**src/rtl/rob_pkg.sv**
```systemverilog
// Shared types and default sizing for the reorder buffer slice.
package rob_pkg;

  localparam int DEF_DEPTH    = 16;
  localparam int DEF_ALLOC_W  = 2;
  localparam int DEF_CMPL_W   = 3;
  localparam int DEF_RETIRE_W = 2;
  localparam int DEF_PREG_W   = 6;
  localparam int DEF_DATA_W   = 32;

  localparam logic DEST_REG = 1'b0;
  localparam logic DEST_MEM = 1'b1;

  typedef struct packed {
    logic                  v;
    logic                  is_store;
    logic [DEF_PREG_W-1:0] pd;
    logic [DEF_PREG_W-1:0] old_pd;
    logic [DEF_DATA_W-1:0] result;
    logic                  comp;
  } rob_entry_t;

endpackage

```
**src/rtl/reorder_buffer_if.sv**
```systemverilog
// Dispatch / writeback / retire bundle of the reorder buffer.
interface reorder_buffer_if #(
  parameter int DEPTH    = 16,
  parameter int ALLOC_W  = 2,
  parameter int CMPL_W   = 3,
  parameter int RETIRE_W = 2,
  parameter int PREG_W   = 6,
  parameter int DATA_W   = 32
);
  localparam int IDX_W = $clog2(DEPTH);

  logic [ALLOC_W-1:0]             alloc_valid;
  logic                           alloc_ready;
  logic [ALLOC_W-1:0]             alloc_is_store;
  logic [ALLOC_W-1:0][PREG_W-1:0] alloc_pd;
  logic [ALLOC_W-1:0][PREG_W-1:0] alloc_old_pd;
  logic [ALLOC_W-1:0][IDX_W-1:0]  alloc_idx;

  logic [CMPL_W-1:0]              cmpl_valid;
  logic [CMPL_W-1:0][IDX_W-1:0]   cmpl_idx;
  logic [CMPL_W-1:0][DATA_W-1:0]  cmpl_result;

  logic                           flush;

  logic [RETIRE_W-1:0]              ret_valid;
  logic [RETIRE_W-1:0]              ret_is_store;
  logic [RETIRE_W-1:0][PREG_W-1:0]  ret_pd;
  logic [RETIRE_W-1:0][PREG_W-1:0]  ret_old_pd;
  logic [RETIRE_W-1:0][DATA_W-1:0]  ret_result;

  logic [IDX_W:0]                 count;
  logic                           empty;
  logic                           full;

  modport master (
    output alloc_valid, alloc_is_store, alloc_pd, alloc_old_pd,
    output cmpl_valid, cmpl_idx, cmpl_result, flush,
    input  alloc_ready, alloc_idx,
    input  ret_valid, ret_is_store, ret_pd, ret_old_pd, ret_result,
    input  count, empty, full
  );

  modport slave (
    input  alloc_valid, alloc_is_store, alloc_pd, alloc_old_pd,
    input  cmpl_valid, cmpl_idx, cmpl_result, flush,
    output alloc_ready, alloc_idx,
    output ret_valid, ret_is_store, ret_pd, ret_old_pd, ret_result,
    output count, empty, full
  );

endinterface

```
**src/rtl/rob_retire_select.sv**
```systemverilog
// Counts leading completed entries from head, capped at RETIRE_W.
module rob_retire_select #(
  parameter int DEPTH    = 16,
  parameter int RETIRE_W = 2,
  parameter int IDX_W    = $clog2(DEPTH),
  parameter int NRET_W   = $clog2(RETIRE_W + 1)
) (
  input  logic [DEPTH-1:0]    done_i,
  input  logic [IDX_W-1:0]    head_i,
  output logic [NRET_W-1:0]   nret_o,
  output logic [RETIRE_W-1:0] mask_o
);

  logic             run;
  logic [IDX_W-1:0] idx;

  // The run of completed entries breaks at the first incomplete one.
  always_comb begin
    mask_o = '0;
    nret_o = '0;
    run    = 1'b1;
    idx    = '0;
    for (int k = 0; k < RETIRE_W; k++) begin
      idx       = head_i + IDX_W'(k);
      run       = run & done_i[idx];
      mask_o[k] = run;
      if (run) nret_o = nret_o + NRET_W'(1);
    end
  end

endmodule

```
**src/rtl/reorder_buffer.sv**
```systemverilog
// Circular reorder buffer: in-order allocate, out-of-order complete, in-order retire.
module reorder_buffer
  import rob_pkg::*;
#(
  parameter int DEPTH    = DEF_DEPTH,
  parameter int ALLOC_W  = DEF_ALLOC_W,
  parameter int CMPL_W   = DEF_CMPL_W,
  parameter int RETIRE_W = DEF_RETIRE_W,
  parameter int PREG_W   = DEF_PREG_W,
  parameter int DATA_W   = DEF_DATA_W
) (
  input logic             clk,
  input logic             rst,
  reorder_buffer_if.slave bus
);

  localparam int IDX_W  = $clog2(DEPTH);
  localparam int CNT_W  = IDX_W + 1;
  localparam int NRET_W = $clog2(RETIRE_W + 1);

  typedef struct packed {
    logic              v;
    logic              is_store;
    logic [PREG_W-1:0] pd;
    logic [PREG_W-1:0] old_pd;
    logic [DATA_W-1:0] result;
    logic              comp;
  } entry_t;

  entry_t ent_q [DEPTH];
  entry_t ent_d [DEPTH];

  logic [IDX_W-1:0] head_q, head_d, tail_q, tail_d;
  logic [CNT_W-1:0] count_q, count_d, nalloc;
  logic             alloc_ok;
  logic [DEPTH-1:0] done;
  logic [NRET_W-1:0]   nret;
  logic [RETIRE_W-1:0] ret_mask;
  logic [IDX_W-1:0]    ridx, cidx, aidx;

  logic [RETIRE_W-1:0]             ret_valid_q, ret_valid_d;
  logic [RETIRE_W-1:0]             ret_is_store_q, ret_is_store_d;
  logic [RETIRE_W-1:0][PREG_W-1:0] ret_pd_q, ret_pd_d;
  logic [RETIRE_W-1:0][PREG_W-1:0] ret_old_pd_q, ret_old_pd_d;
  logic [RETIRE_W-1:0][DATA_W-1:0] ret_result_q, ret_result_d;

  // Back-pressure looks only at registered occupancy; same-cycle retirement is not credited.
  assign alloc_ok = (CNT_W'(DEPTH) - count_q) >= CNT_W'(ALLOC_W);

  always_comb begin
    nalloc = '0;
    if (alloc_ok) begin
      for (int i = 0; i < ALLOC_W; i++) nalloc = nalloc + CNT_W'(bus.alloc_valid[i]);
    end
  end

  always_comb begin
    for (int i = 0; i < ALLOC_W; i++) bus.alloc_idx[i] = tail_q + IDX_W'(i);
  end

  always_comb begin
    for (int e = 0; e < DEPTH; e++) done[e] = ent_q[e].v & ent_q[e].comp;
  end

  rob_retire_select #(
    .DEPTH    (DEPTH),
    .RETIRE_W (RETIRE_W)
  ) u_retire_select (
    .done_i (done),
    .head_i (head_q),
    .nret_o (nret),
    .mask_o (ret_mask)
  );

  always_comb begin
    ent_d          = ent_q;
    head_d         = head_q;
    tail_d         = tail_q;
    count_d        = count_q;
    ret_valid_d    = '0;
    ret_is_store_d = ret_is_store_q;
    ret_pd_d       = ret_pd_q;
    ret_old_pd_d   = ret_old_pd_q;
    ret_result_d   = ret_result_q;
    ridx           = '0;
    cidx           = '0;
    aidx           = '0;
    if (bus.flush) begin
      for (int e = 0; e < DEPTH; e++) ent_d[e].v = 1'b0;
      head_d  = '0;
      tail_d  = '0;
      count_d = '0;
    end else begin
      for (int k = 0; k < RETIRE_W; k++) begin
        if (ret_mask[k]) begin
          ridx              = head_q + IDX_W'(k);
          ret_is_store_d[k] = ent_q[ridx].is_store;
          ret_pd_d[k]       = ent_q[ridx].pd;
          ret_old_pd_d[k]   = ent_q[ridx].old_pd;
          ret_result_d[k]   = ent_q[ridx].result;
          ent_d[ridx].v     = 1'b0;
        end
      end
      ret_valid_d = ret_mask;
      // Later lanes overwrite earlier ones targeting the same entry.
      for (int l = 0; l < CMPL_W; l++) begin
        cidx = bus.cmpl_idx[l];
        if (bus.cmpl_valid[l] && ent_q[cidx].v) begin
          ent_d[cidx].result = bus.cmpl_result[l];
          ent_d[cidx].comp   = 1'b1;
        end
      end
      for (int i = 0; i < ALLOC_W; i++) begin
        aidx = tail_q + IDX_W'(i);
        if (alloc_ok && bus.alloc_valid[i]) begin
          ent_d[aidx].v        = 1'b1;
          ent_d[aidx].is_store = bus.alloc_is_store[i];
          ent_d[aidx].pd       = bus.alloc_pd[i];
          ent_d[aidx].old_pd   = bus.alloc_old_pd[i];
          ent_d[aidx].comp     = 1'b0;
        end
      end
      head_d  = head_q + IDX_W'(nret);
      tail_d  = tail_q + IDX_W'(nalloc);
      count_d = count_q + nalloc - CNT_W'(nret);
    end
  end

  always_ff @(posedge clk) begin
    if (rst) begin
      head_q         <= '0;
      tail_q         <= '0;
      count_q        <= '0;
      ret_valid_q    <= '0;
      ret_is_store_q <= '0;
      ret_pd_q       <= '0;
      ret_old_pd_q   <= '0;
      ret_result_q   <= '0;
      for (int e = 0; e < DEPTH; e++) ent_q[e].v <= 1'b0;
    end else begin
      head_q         <= head_d;
      tail_q         <= tail_d;
      count_q        <= count_d;
      ret_valid_q    <= ret_valid_d;
      ret_is_store_q <= ret_is_store_d;
      ret_pd_q       <= ret_pd_d;
      ret_old_pd_q   <= ret_old_pd_d;
      ret_result_q   <= ret_result_d;
      ent_q          <= ent_d;
    end
  end

  always_ff @(posedge clk) begin
    if (!rst && !bus.flush) begin
      for (int l = 0; l < CMPL_W; l++) begin
        if (bus.cmpl_valid[l]) begin
          assert (ent_q[bus.cmpl_idx[l]].v)
            else $warning("reorder_buffer: completion to idle entry %0d dropped", bus.cmpl_idx[l]);
        end
      end
    end
  end

  assign bus.alloc_ready  = alloc_ok;
  assign bus.ret_valid    = ret_valid_q;
  assign bus.ret_is_store = ret_is_store_q;
  assign bus.ret_pd       = ret_pd_q;
  assign bus.ret_old_pd   = ret_old_pd_q;
  assign bus.ret_result   = ret_result_q;
  assign bus.count        = count_q;
  assign bus.empty        = (count_q == '0);
  assign bus.full         = (count_q == CNT_W'(DEPTH));

endmodule

```
**src/flat_wrapper.sv**
```systemverilog
// flat-port wrapper written by rule: the top's interface ports become plain ports
module reorder_buffer_flat import rob_pkg::*;
#(
  parameter int DEPTH    = DEF_DEPTH,
  parameter int ALLOC_W  = DEF_ALLOC_W,
  parameter int CMPL_W   = DEF_CMPL_W,
  parameter int RETIRE_W = DEF_RETIRE_W,
  parameter int PREG_W   = DEF_PREG_W,
  parameter int DATA_W   = DEF_DATA_W
)
  (clk, rst, bus_alloc_valid, bus_alloc_is_store, bus_alloc_pd, bus_alloc_old_pd, bus_cmpl_valid, bus_cmpl_idx, bus_cmpl_result, bus_flush, bus_alloc_ready, bus_alloc_idx, bus_ret_valid, bus_ret_is_store, bus_ret_pd, bus_ret_old_pd, bus_ret_result, bus_count, bus_empty, bus_full);
  reorder_buffer_if #(.DEPTH(DEPTH), .ALLOC_W(ALLOC_W), .CMPL_W(CMPL_W), .RETIRE_W(RETIRE_W), .PREG_W(PREG_W), .DATA_W(DATA_W)) bus_i ();
  input logic clk;
  input logic rst;
  input wire logic [$bits(bus_i.alloc_valid)-1:0] bus_alloc_valid;
  input wire logic [$bits(bus_i.alloc_is_store)-1:0] bus_alloc_is_store;
  input wire logic [$bits(bus_i.alloc_pd)-1:0] bus_alloc_pd;
  input wire logic [$bits(bus_i.alloc_old_pd)-1:0] bus_alloc_old_pd;
  input wire logic [$bits(bus_i.cmpl_valid)-1:0] bus_cmpl_valid;
  input wire logic [$bits(bus_i.cmpl_idx)-1:0] bus_cmpl_idx;
  input wire logic [$bits(bus_i.cmpl_result)-1:0] bus_cmpl_result;
  input wire logic [$bits(bus_i.flush)-1:0] bus_flush;
  output wire logic [$bits(bus_i.alloc_ready)-1:0] bus_alloc_ready;
  output wire logic [$bits(bus_i.alloc_idx)-1:0] bus_alloc_idx;
  output wire logic [$bits(bus_i.ret_valid)-1:0] bus_ret_valid;
  output wire logic [$bits(bus_i.ret_is_store)-1:0] bus_ret_is_store;
  output wire logic [$bits(bus_i.ret_pd)-1:0] bus_ret_pd;
  output wire logic [$bits(bus_i.ret_old_pd)-1:0] bus_ret_old_pd;
  output wire logic [$bits(bus_i.ret_result)-1:0] bus_ret_result;
  output wire logic [$bits(bus_i.count)-1:0] bus_count;
  output wire logic [$bits(bus_i.empty)-1:0] bus_empty;
  output wire logic [$bits(bus_i.full)-1:0] bus_full;
  assign bus_i.alloc_valid = bus_alloc_valid;
  assign bus_i.alloc_is_store = bus_alloc_is_store;
  assign bus_i.alloc_pd = bus_alloc_pd;
  assign bus_i.alloc_old_pd = bus_alloc_old_pd;
  assign bus_i.cmpl_valid = bus_cmpl_valid;
  assign bus_i.cmpl_idx = bus_cmpl_idx;
  assign bus_i.cmpl_result = bus_cmpl_result;
  assign bus_i.flush = bus_flush;
  assign bus_alloc_ready = bus_i.alloc_ready;
  assign bus_alloc_idx = bus_i.alloc_idx;
  assign bus_ret_valid = bus_i.ret_valid;
  assign bus_ret_is_store = bus_i.ret_is_store;
  assign bus_ret_pd = bus_i.ret_pd;
  assign bus_ret_old_pd = bus_i.ret_old_pd;
  assign bus_ret_result = bus_i.ret_result;
  assign bus_count = bus_i.count;
  assign bus_empty = bus_i.empty;
  assign bus_full = bus_i.full;
  reorder_buffer #(.DEPTH(DEPTH), .ALLOC_W(ALLOC_W), .CMPL_W(CMPL_W), .RETIRE_W(RETIRE_W), .PREG_W(PREG_W), .DATA_W(DATA_W)) u_core (.clk(clk), .rst(rst), .bus(bus_i));
endmodule
```
**config.mk**
```make
export PLATFORM = ihp-sg13g2
export DESIGN_NAME = reorder_buffer_flat
export DESIGN_NICKNAME = d
export VERILOG_FILES = /design/src/rtl/rob_pkg.sv /design/src/rtl/reorder_buffer_if.sv /design/src/rtl/rob_retire_select.sv /design/src/rtl/reorder_buffer.sv /design/src/flat_wrapper.sv
export SDC_FILE = /design/constraint.sdc
export NUM_CORES = 2
export LEC_CHECK = 0
export BUFFER_PORTS_ARGS = -buffer_cell sg13g2_buf_4
export CAP_MARGIN = 0
export CORE_MARGIN = 20
export CORE_UTILIZATION = 41
export CTS_CLUSTER_SIZE = 4
export DETAILED_ROUTE_END_ITERATION = 8
export PLACE_DENSITY = 0.56
export SLEW_MARGIN = 20
export SYNTH_ARGS = -nofsm -noshare
export SYNTH_HDL_FRONTEND = slang
export SYNTH_SLANG_ARGS = --single-unit
```
**constraint.sdc**
```tcl
create_clock -name clk -period 2.5 [get_ports clk]
set_input_delay 0.5 -clock clk [delete_from_list [all_inputs] [get_ports clk]]
set_output_delay 0.5 -clock clk [all_outputs]
set_load 0.02 [all_outputs]
```
Yosys cells after proc, flatten, opt, wreduce, memory -nomap -nowiden
Cells that the tools add are included.

Add/subtract/negate cells: 9. Order comparisons: 17. Equal/unequal tests: 1. Multiplexer cells: 89. Bitwise logic cells: 26. Reductions and logical operators: 17.

Operators with widths (count): 752-bit bitwise mux (18); 752-bit 2-to-1 mux (13); 47-bit demux with 4-bit select (18); 47-bit binary-select mux with 4-bit select (5); 47-bit 2-to-1 mux (10); 46-bit 2-to-1 mux (6); 33-bit 2-to-1 mux (3); 45-bit 2-to-1 mux (2); 39-bit 2-to-1 mux (2); 5-bit >= comparator, second input constant (7); 5-bit by 1-bit less-than comparator with 1-bit output, second input constant (7); 4-bit NOT with 5-bit output (7); 1-bit bitwise AND (17); 1-bit logical AND (12); 4-bit by 5-bit less-than comparator with 1-bit output, second input constant (2); 4-bit by 1-bit adder with 4-bit output, second input constant (2); 1-bit binary-select mux with 4-bit select (2); 1-bit 2-to-1 mux (8); 2-bit AND reduction (3); 5-bit adder (1); 5-bit == test, second input constant (1); 5-bit by 2-bit >= comparator with 1-bit output, second input constant (1); 5-bit logical NOT (1); 5-bit 2-to-1 mux (1); other kinds (9) (10).

Register bits: 857. Input bits: 142. Output and inout bits: 108. Word-level logic and storage cells: 267.

Logic depth before layout (Yosys ltp)
Depth in word-level cells: 36. Gate-level depth with buffers: 16. Depth with buffers taken out: 9.

By module
A second synthesis with hierarchy kept.

Cell total of the unflattened synthesis: 6629. Area, all modules: 108559.2 µm².

By module, submodules not included: reorder_buffer (times used 1, cells each 6594, area an instance 108016.8 µm², seq. area each 41983.4 µm²); rob_retire_select (times used 1, cells each 35, area an instance 542.5 µm², seq. area each 0.0 µm²).

Worst setup path before layout
No wires, ideal clock.

Kind: input to register. From: input port bus_cmpl_idx[8]. To: register u_core.ent_q[50] (netlist bit). Setup time: 0.122 ns. Arrival: 1.954 ns. Required time: 2.378 ns. Setup slack: 0.424 ns. Stages: 14. Buffers on the path: 6. Cell sequence: buf_4 -> mux4_1 -> mux4_1 -> buf_2 -> nand4_1 -> buf_1 -> or2_1 -> buf_1 -> nor2b_1 -> o21ai_1 -> and2_1 -> buf_4 -> buf_4 -> mux2_1.

Longest elaborated chain between the ends: 22.

RTL lines: from (decl) (RTL line flat_wrapper.sv:20) `input wire logic [$bits(bus_i.cmpl_idx)-1:0] bus_cmpl_idx;`; 4-bit NOT with 5-bit output (implied by the code) * (RTL line reorder_buffer.sv:108, reorder_buffer.sv:109, reorder_buffer.sv:110); 5-bit >= comparator (implied by the code) / 5-bit by 1-bit less-than comparator with 1-bit output (equally long branches) (RTL line reorder_buffer.sv:109) `ent_d[cidx].result = bus.cmpl_result[l];`; 1-bit logical AND (implied by the code) (RTL line reorder_buffer.sv:109); 33-bit 2-to-1 mux (implied by the code) (RTL line reorder_buffer.sv:109); 47-bit demux with 4-bit select (RTL line reorder_buffer.sv:109); 752-bit bitwise mux (RTL line reorder_buffer.sv:109); 752-bit bitwise mux (RTL line reorder_buffer.sv:110) `ent_d[cidx].comp = 1'b1;`; 752-bit 2-to-1 mux * (RTL line reorder_buffer.sv:108) `if (bus.cmpl_valid[l] && ent_q[cidx].v) begin`; (+6 left out); 752-bit 2-to-1 mux * (RTL line reorder_buffer.sv:115) `if (alloc_ok && bus.alloc_valid[i]) begin`; 752-bit 2-to-1 mux * (RTL line reorder_buffer.sv:88) `if (bus.flush) begin`; 752-bit bitwise mux (RTL line reorder_buffer.sv:116) `ent_d[aidx].v = 1'b1;`; 752-bit bitwise mux (RTL line reorder_buffer.sv:117) `ent_d[aidx].is_store = bus.alloc_is_store[i];`; 752-bit bitwise mux (RTL line reorder_buffer.sv:118) `ent_d[aidx].pd = bus.alloc_pd[i];`; 752-bit bitwise mux (RTL line reorder_buffer.sv:119) `ent_d[aidx].old_pd = bus.alloc_old_pd[i];`; 752-bit bitwise mux (RTL line reorder_buffer.sv:120) `ent_d[aidx].comp = 1'b0;`; 752-bit 2-to-1 mux * (RTL line reorder_buffer.sv:115); to (signal assigned) (RTL line reorder_buffer.sv:149) `ent_q <= ent_d;`; to (decl) (RTL line reorder_buffer.sv:30) `entry_t ent_q [DEPTH];`.

Every way passes the cells marked *; elsewhere a longest branch is shown, timed or not. The select of a mux whose other input is x is not followed. A chain may end at the register's enable or synchronous reset.

Worst setup path in the final report
From: register u_core.head_q[1]. To: register u_core.ret_old_pd_q, in the netlist u_core.bus.ret_old_pd[6].

Longest elaborated chain between the ends: 5.

RTL lines: from (decl) (RTL line reorder_buffer.sv:33) `logic [IDX_W-1:0] head_q, head_d, tail_q, tail_d;`; from (signal assigned) (RTL line reorder_buffer.sv:131) `head_q <= '0;`; from (signal assigned) (RTL line reorder_buffer.sv:141) `head_q <= head_d;`; 4-bit by 1-bit adder with 4-bit output (RTL line rob_retire_select.sv:24, reorder_buffer.sv:96); 1-bit binary-select mux with 4-bit select / 4-bit NOT with 5-bit output (equally long branches) (RTL line rob_retire_select.sv:25, reorder_buffer.sv:99); 1-bit 2-to-1 mux (implied by the code) / 47-bit binary-select mux with 4-bit select (equally long branches) (RTL line rob_retire_select.sv:25, reorder_buffer.sv:99); 1-bit bitwise AND / 46-bit 2-to-1 mux (equally long branches) (RTL line rob_retire_select.sv:25, reorder_buffer.sv:99); 2-bit AND reduction (no source line) / 46-bit 2-to-1 mux (equally long branches); to (signal assigned) (RTL line reorder_buffer.sv:147) `ret_old_pd_q <= ret_old_pd_d;`; to (decl) (RTL line reorder_buffer.sv:44) `logic [RETIRE_W-1:0][PREG_W-1:0] ret_old_pd_q, ret_old_pd_d;`.

Parallel ways exist; a longest one is shown, timed or not. The select of a mux whose other input is x is not followed.

==> impl_metrics.env <==
export IMPL_run_status="complete, but fails checks"
export IMPL_failed_checks="max-fanout violations"
export IMPL_timing_hold_violations_final=0
export IMPL_first_pass_iters=5
export IMPL_timing_slew_headroom_pct=75.7
export IMPL_detailed_place_area_sq_um=116000
export IMPL_worstReg2RegEnd="u_core.bus.ret_old_pd[6]$_SDFFE_PP0P_"
export IMPL_antenna_violating_nets_post_route=0
export IMPL_largest_net_degree_at_the_start_of_global_routing=17
export IMPL_core_area_sq_um=251000
export IMPL_critical_path_reg2reg_startpoint="u_core.head_q[1]$_SDFF_PP0_"
export IMPL_dr_total_vias=53700
export IMPL_n_antenna_cell=0
export IMPL_numPlacedInstances=7349
export IMPL_hold_path_cell_count=3
export IMPL_critical_path_at_ns=2.76
export IMPL_postLayoutCellArea_sq_um=128000
export IMPL_route_final_wire_length_mm=342
export IMPL_yosys_cell_count_top_type="dfrbpq_1"
export IMPL_fin_util_pct=51.2
export IMPL_postSynthRegisterBits=857
export IMPL_synth_cells=6003
export IMPL_cts_made_buffers=264
export IMPL_final_period_minus_worst_setup_slack_ns=2.43
export IMPL_clk_pin_slew_worst_paths_ns=0.02
export IMPL_criticalPathCategory="reg -> reg"
export IMPL_post_dp_hpwl_mm=266
export IMPL_post_route_worst_setup_slack_ns=0.0712
export IMPL_min_to="u_core.ent_q[332]$_DFFE_PP_"
export IMPL_timing_hold_worst_class="in -> reg"
export IMPL_clock_latency_ns=0.47
export IMPL_final_nets=7763
export IMPL_top_flip_flop_cell_by_instance_count_after_synthesis="dfrbpq_1"
export IMPL_grt_pass1_vias=52500
export IMPL_total_power_mw=42.9
export IMPL_final_cells=7630
export IMPL_detail_route_vias_per_cell=7.03
export IMPL_synth_seq_area_share_pct=40.4
export IMPL_post_synth_top_area_fraction_pct=40.4
export IMPL_fillerInstances=14000
export IMPL_timing_max_cap_violations=0
export IMPL_max_ir_drop_vdd_mv=19.1
export IMPL_rsz0062_at_grt="true"
export IMPL_worst_r2r_cell_count=9
export IMPL_required_ns=2.83
export IMPL_number_of_antenna_violations_at_the_first_check_in_global_routing=1
export IMPL_gpl_final_weighted_congestion=0.565
export IMPL_starting_drt_drc_count=4566
export IMPL_drt_wirelength_per_cell_um=44.8
export IMPL_hp_start="bus_cmpl_result[66]"
export IMPL_timing_final_crit_share_pct=97.2
export IMPL_route_detailed_drc=0
export IMPL_slew_violations=0
export IMPL_ys_types=35
export IMPL_worst_setup_path_start_kind="register"
export IMPL_synth_common_cells="857 x dfrbpq_1, 719 x a21oi_1, 620 x nand2_1, 614 x buf_1, 584 x o21ai_1"
export IMPL_yosys_warnings=1
export IMPL_mean_syn_cell_area_sq_um=17.3
export IMPL_slew_of_the_pin_with_the_lowest_slew_margin_ns=0.610
export IMPL_pins_over_their_fanout_limit=1
export IMPL_yosys_top_cells_area="dfrbpq_1 40%, mux4_1 17%, a21oi_1 6.3%"
export IMPL_die_x_um=543
export IMPL_setup_worst_path_end_class="register"
export IMPL_flow_area_growth_from_synthesis_pct=23.6
export IMPL_fmax_mhz=412
export IMPL_n_tap_cell=0
export IMPL_placement_rows=132
export IMPL_clock_sinks=857
export IMPL_multi_input_logic_area_sq_um=53700
export IMPL_r2r_setup_slack_ns=0.07
export IMPL_layout_area_seq_sq_um=42000
export IMPL_path_max_fanout=8
export IMPL_global_route_usage_total_pct=14.5
export IMPL_yosys_area_top_type="dfrbpq_1"
export IMPL_die_h_um=543
export IMPL_p_leak_nw=8500
export IMPL_clock_skew_final_ns=0.0443
export IMPL_overflow=0
export IMPL_cts_tree="built"
export IMPL_pwr_density_cell_nw_per_um2=334
export IMPL_setup_tns_ns=0
export IMPL_place_ws_ns=-0.113
export IMPL_floorplan_initialDensity_pct=41.4
export IMPL_htree_levels=5
export IMPL_layout_drive_gt1_share_pct=10.8
export IMPL_grt_first_pass_wirelength_mm=473
export IMPL_cts_root_buffer_cell="buf_16"
export IMPL_setup_viol=0
export IMPL_design_die_area_sq_um=295000
export IMPL_finalHoldWorstSlack_ns=0.263
export IMPL_numPortBuffers=249
export IMPL_max_clock_path_buffers=4
export IMPL_num_io_pins=250
export IMPL_synthesized_area_sq_um=104000
## logic make-up after synthesis
family	count (synthesis)	synth area share, %
simple gates	1605	12.2
mux	759	22.1
other cells	1	0.00699
flops	857	40.4
buf+inv	982	7.83
compound gates	1783	17.3
xor+xnor	16	0.224
## worst max-delay path by stage
stage,start,end,cells past startpoint
6_report,u_core.head_q[1]$_SDFF_PP0_,u_core.bus.ret_old_pd[6]$_SDFFE_PP0P_,9
5_1_grt,u_core.head_q[0]$_SDFF_PP0_,u_core.bus.ret_result[10]$_SDFFE_PP0P_,11
4_1_cts,u_core.head_q[1]$_SDFF_PP0_,u_core.bus.ret_pd[8]$_SDFFE_PP0P_,9
3_5_place_dp,bus_cmpl_idx[0],u_core.ent_q[671]$_DFFE_PP_,11
3_3_place_gp,bus_cmpl_idx[0],u_core.ent_q[671]$_DFFE_PP_,11
2_1_floorplan,bus_cmpl_idx[8],u_core.ent_q[50]$_DFFE_PP_,14
## worst max-delay path, cell delays in order (launching register included)
cell      delay [ns]
dfrbpq_1        0.26
buf_4           0.21
buf_1           0.25
buf_1           0.26
buf_1           0.34
buf_1           0.34
mux4_1          0.30
mux4_1          0.22
nand2_1         0.07
a21oi_1         0.06
## layout make-up
class / count / share of cell area (%)
Timing Repair Buffer: 1419 / 10.7
Sequential cell: 857 / 32.7
Multi-Input combinational cell: 4163 / 41.9
Inverter: 59 / 0.252
Tie cell: 857 / 4.84
Clock inverter: 2 / 0.00989
Clock buffer: 273 / 9.65
## state kept, by name (all words and copies together), names as in the netlist
register	cells
u_core.bus.count	5
u_core.bus.ret_valid	2
u_core.bus.ret_old_pd	12
u_core.bus.ret_result	64
u_core.tail_q	4
u_core.ent_q	752
u_core.bus.ret_pd	12
u_core.head_q	4
u_core.bus.ret_is_store	2
## cells in the final DEF, fill, tap and decap left out, drive strengths merged, types with 81 or more instances in the layout
| cell | instances |
|---|---|
| mux2 | 301 |
| o21ai | 584 |
| tiehi | 857 |
| a22oi | 231 |
| nor2b | 143 |
| nor2 | 525 |
| a21oi | 719 |
| nand2b | 81 |
| and2 | 110 |
| mux4 | 458 |
| a221oi | 239 |
| buf | 1688 |
| dfrbpq | 857 |
| nand2 | 622 |
## layer usage
layer | wire, um | track usage, % | vias up | share of wire [%]
Metal5 | 1500 | 0.0762 | - | 0.44
Metal4 | 24100 | 1.34 | 115 | 7.1
Metal3 | 164000 | 25.4 | 2655 | 48
Metal2 | 152000 | 31.8 | 25600 | 45
Metal1 | - | - | 25300 | -
## what timing repair did
item | in CTS | in global routing
endpoints found under the setup margin | 0 | 53
gates resized for setup | 0 | 17
hold buffers | 0 | 4
setup buffers | 0 | 2
endpoints found under the hold margin | 0 | 7
## where the power goes
| part | switching [mW] | total (mW) | internal (mW) |
|---|---|---|---|
| Combinational | 1.01 | 1.73 | 0.725 |
| Sequential | 0.205 | 19.2 | 19.0 |
| Clock | 6.18 | 22.0 | 15.8 |
| Total | 7.39 | 42.9 | 35.5 |
No activity file was read; power rests on OpenSTA's default activity.
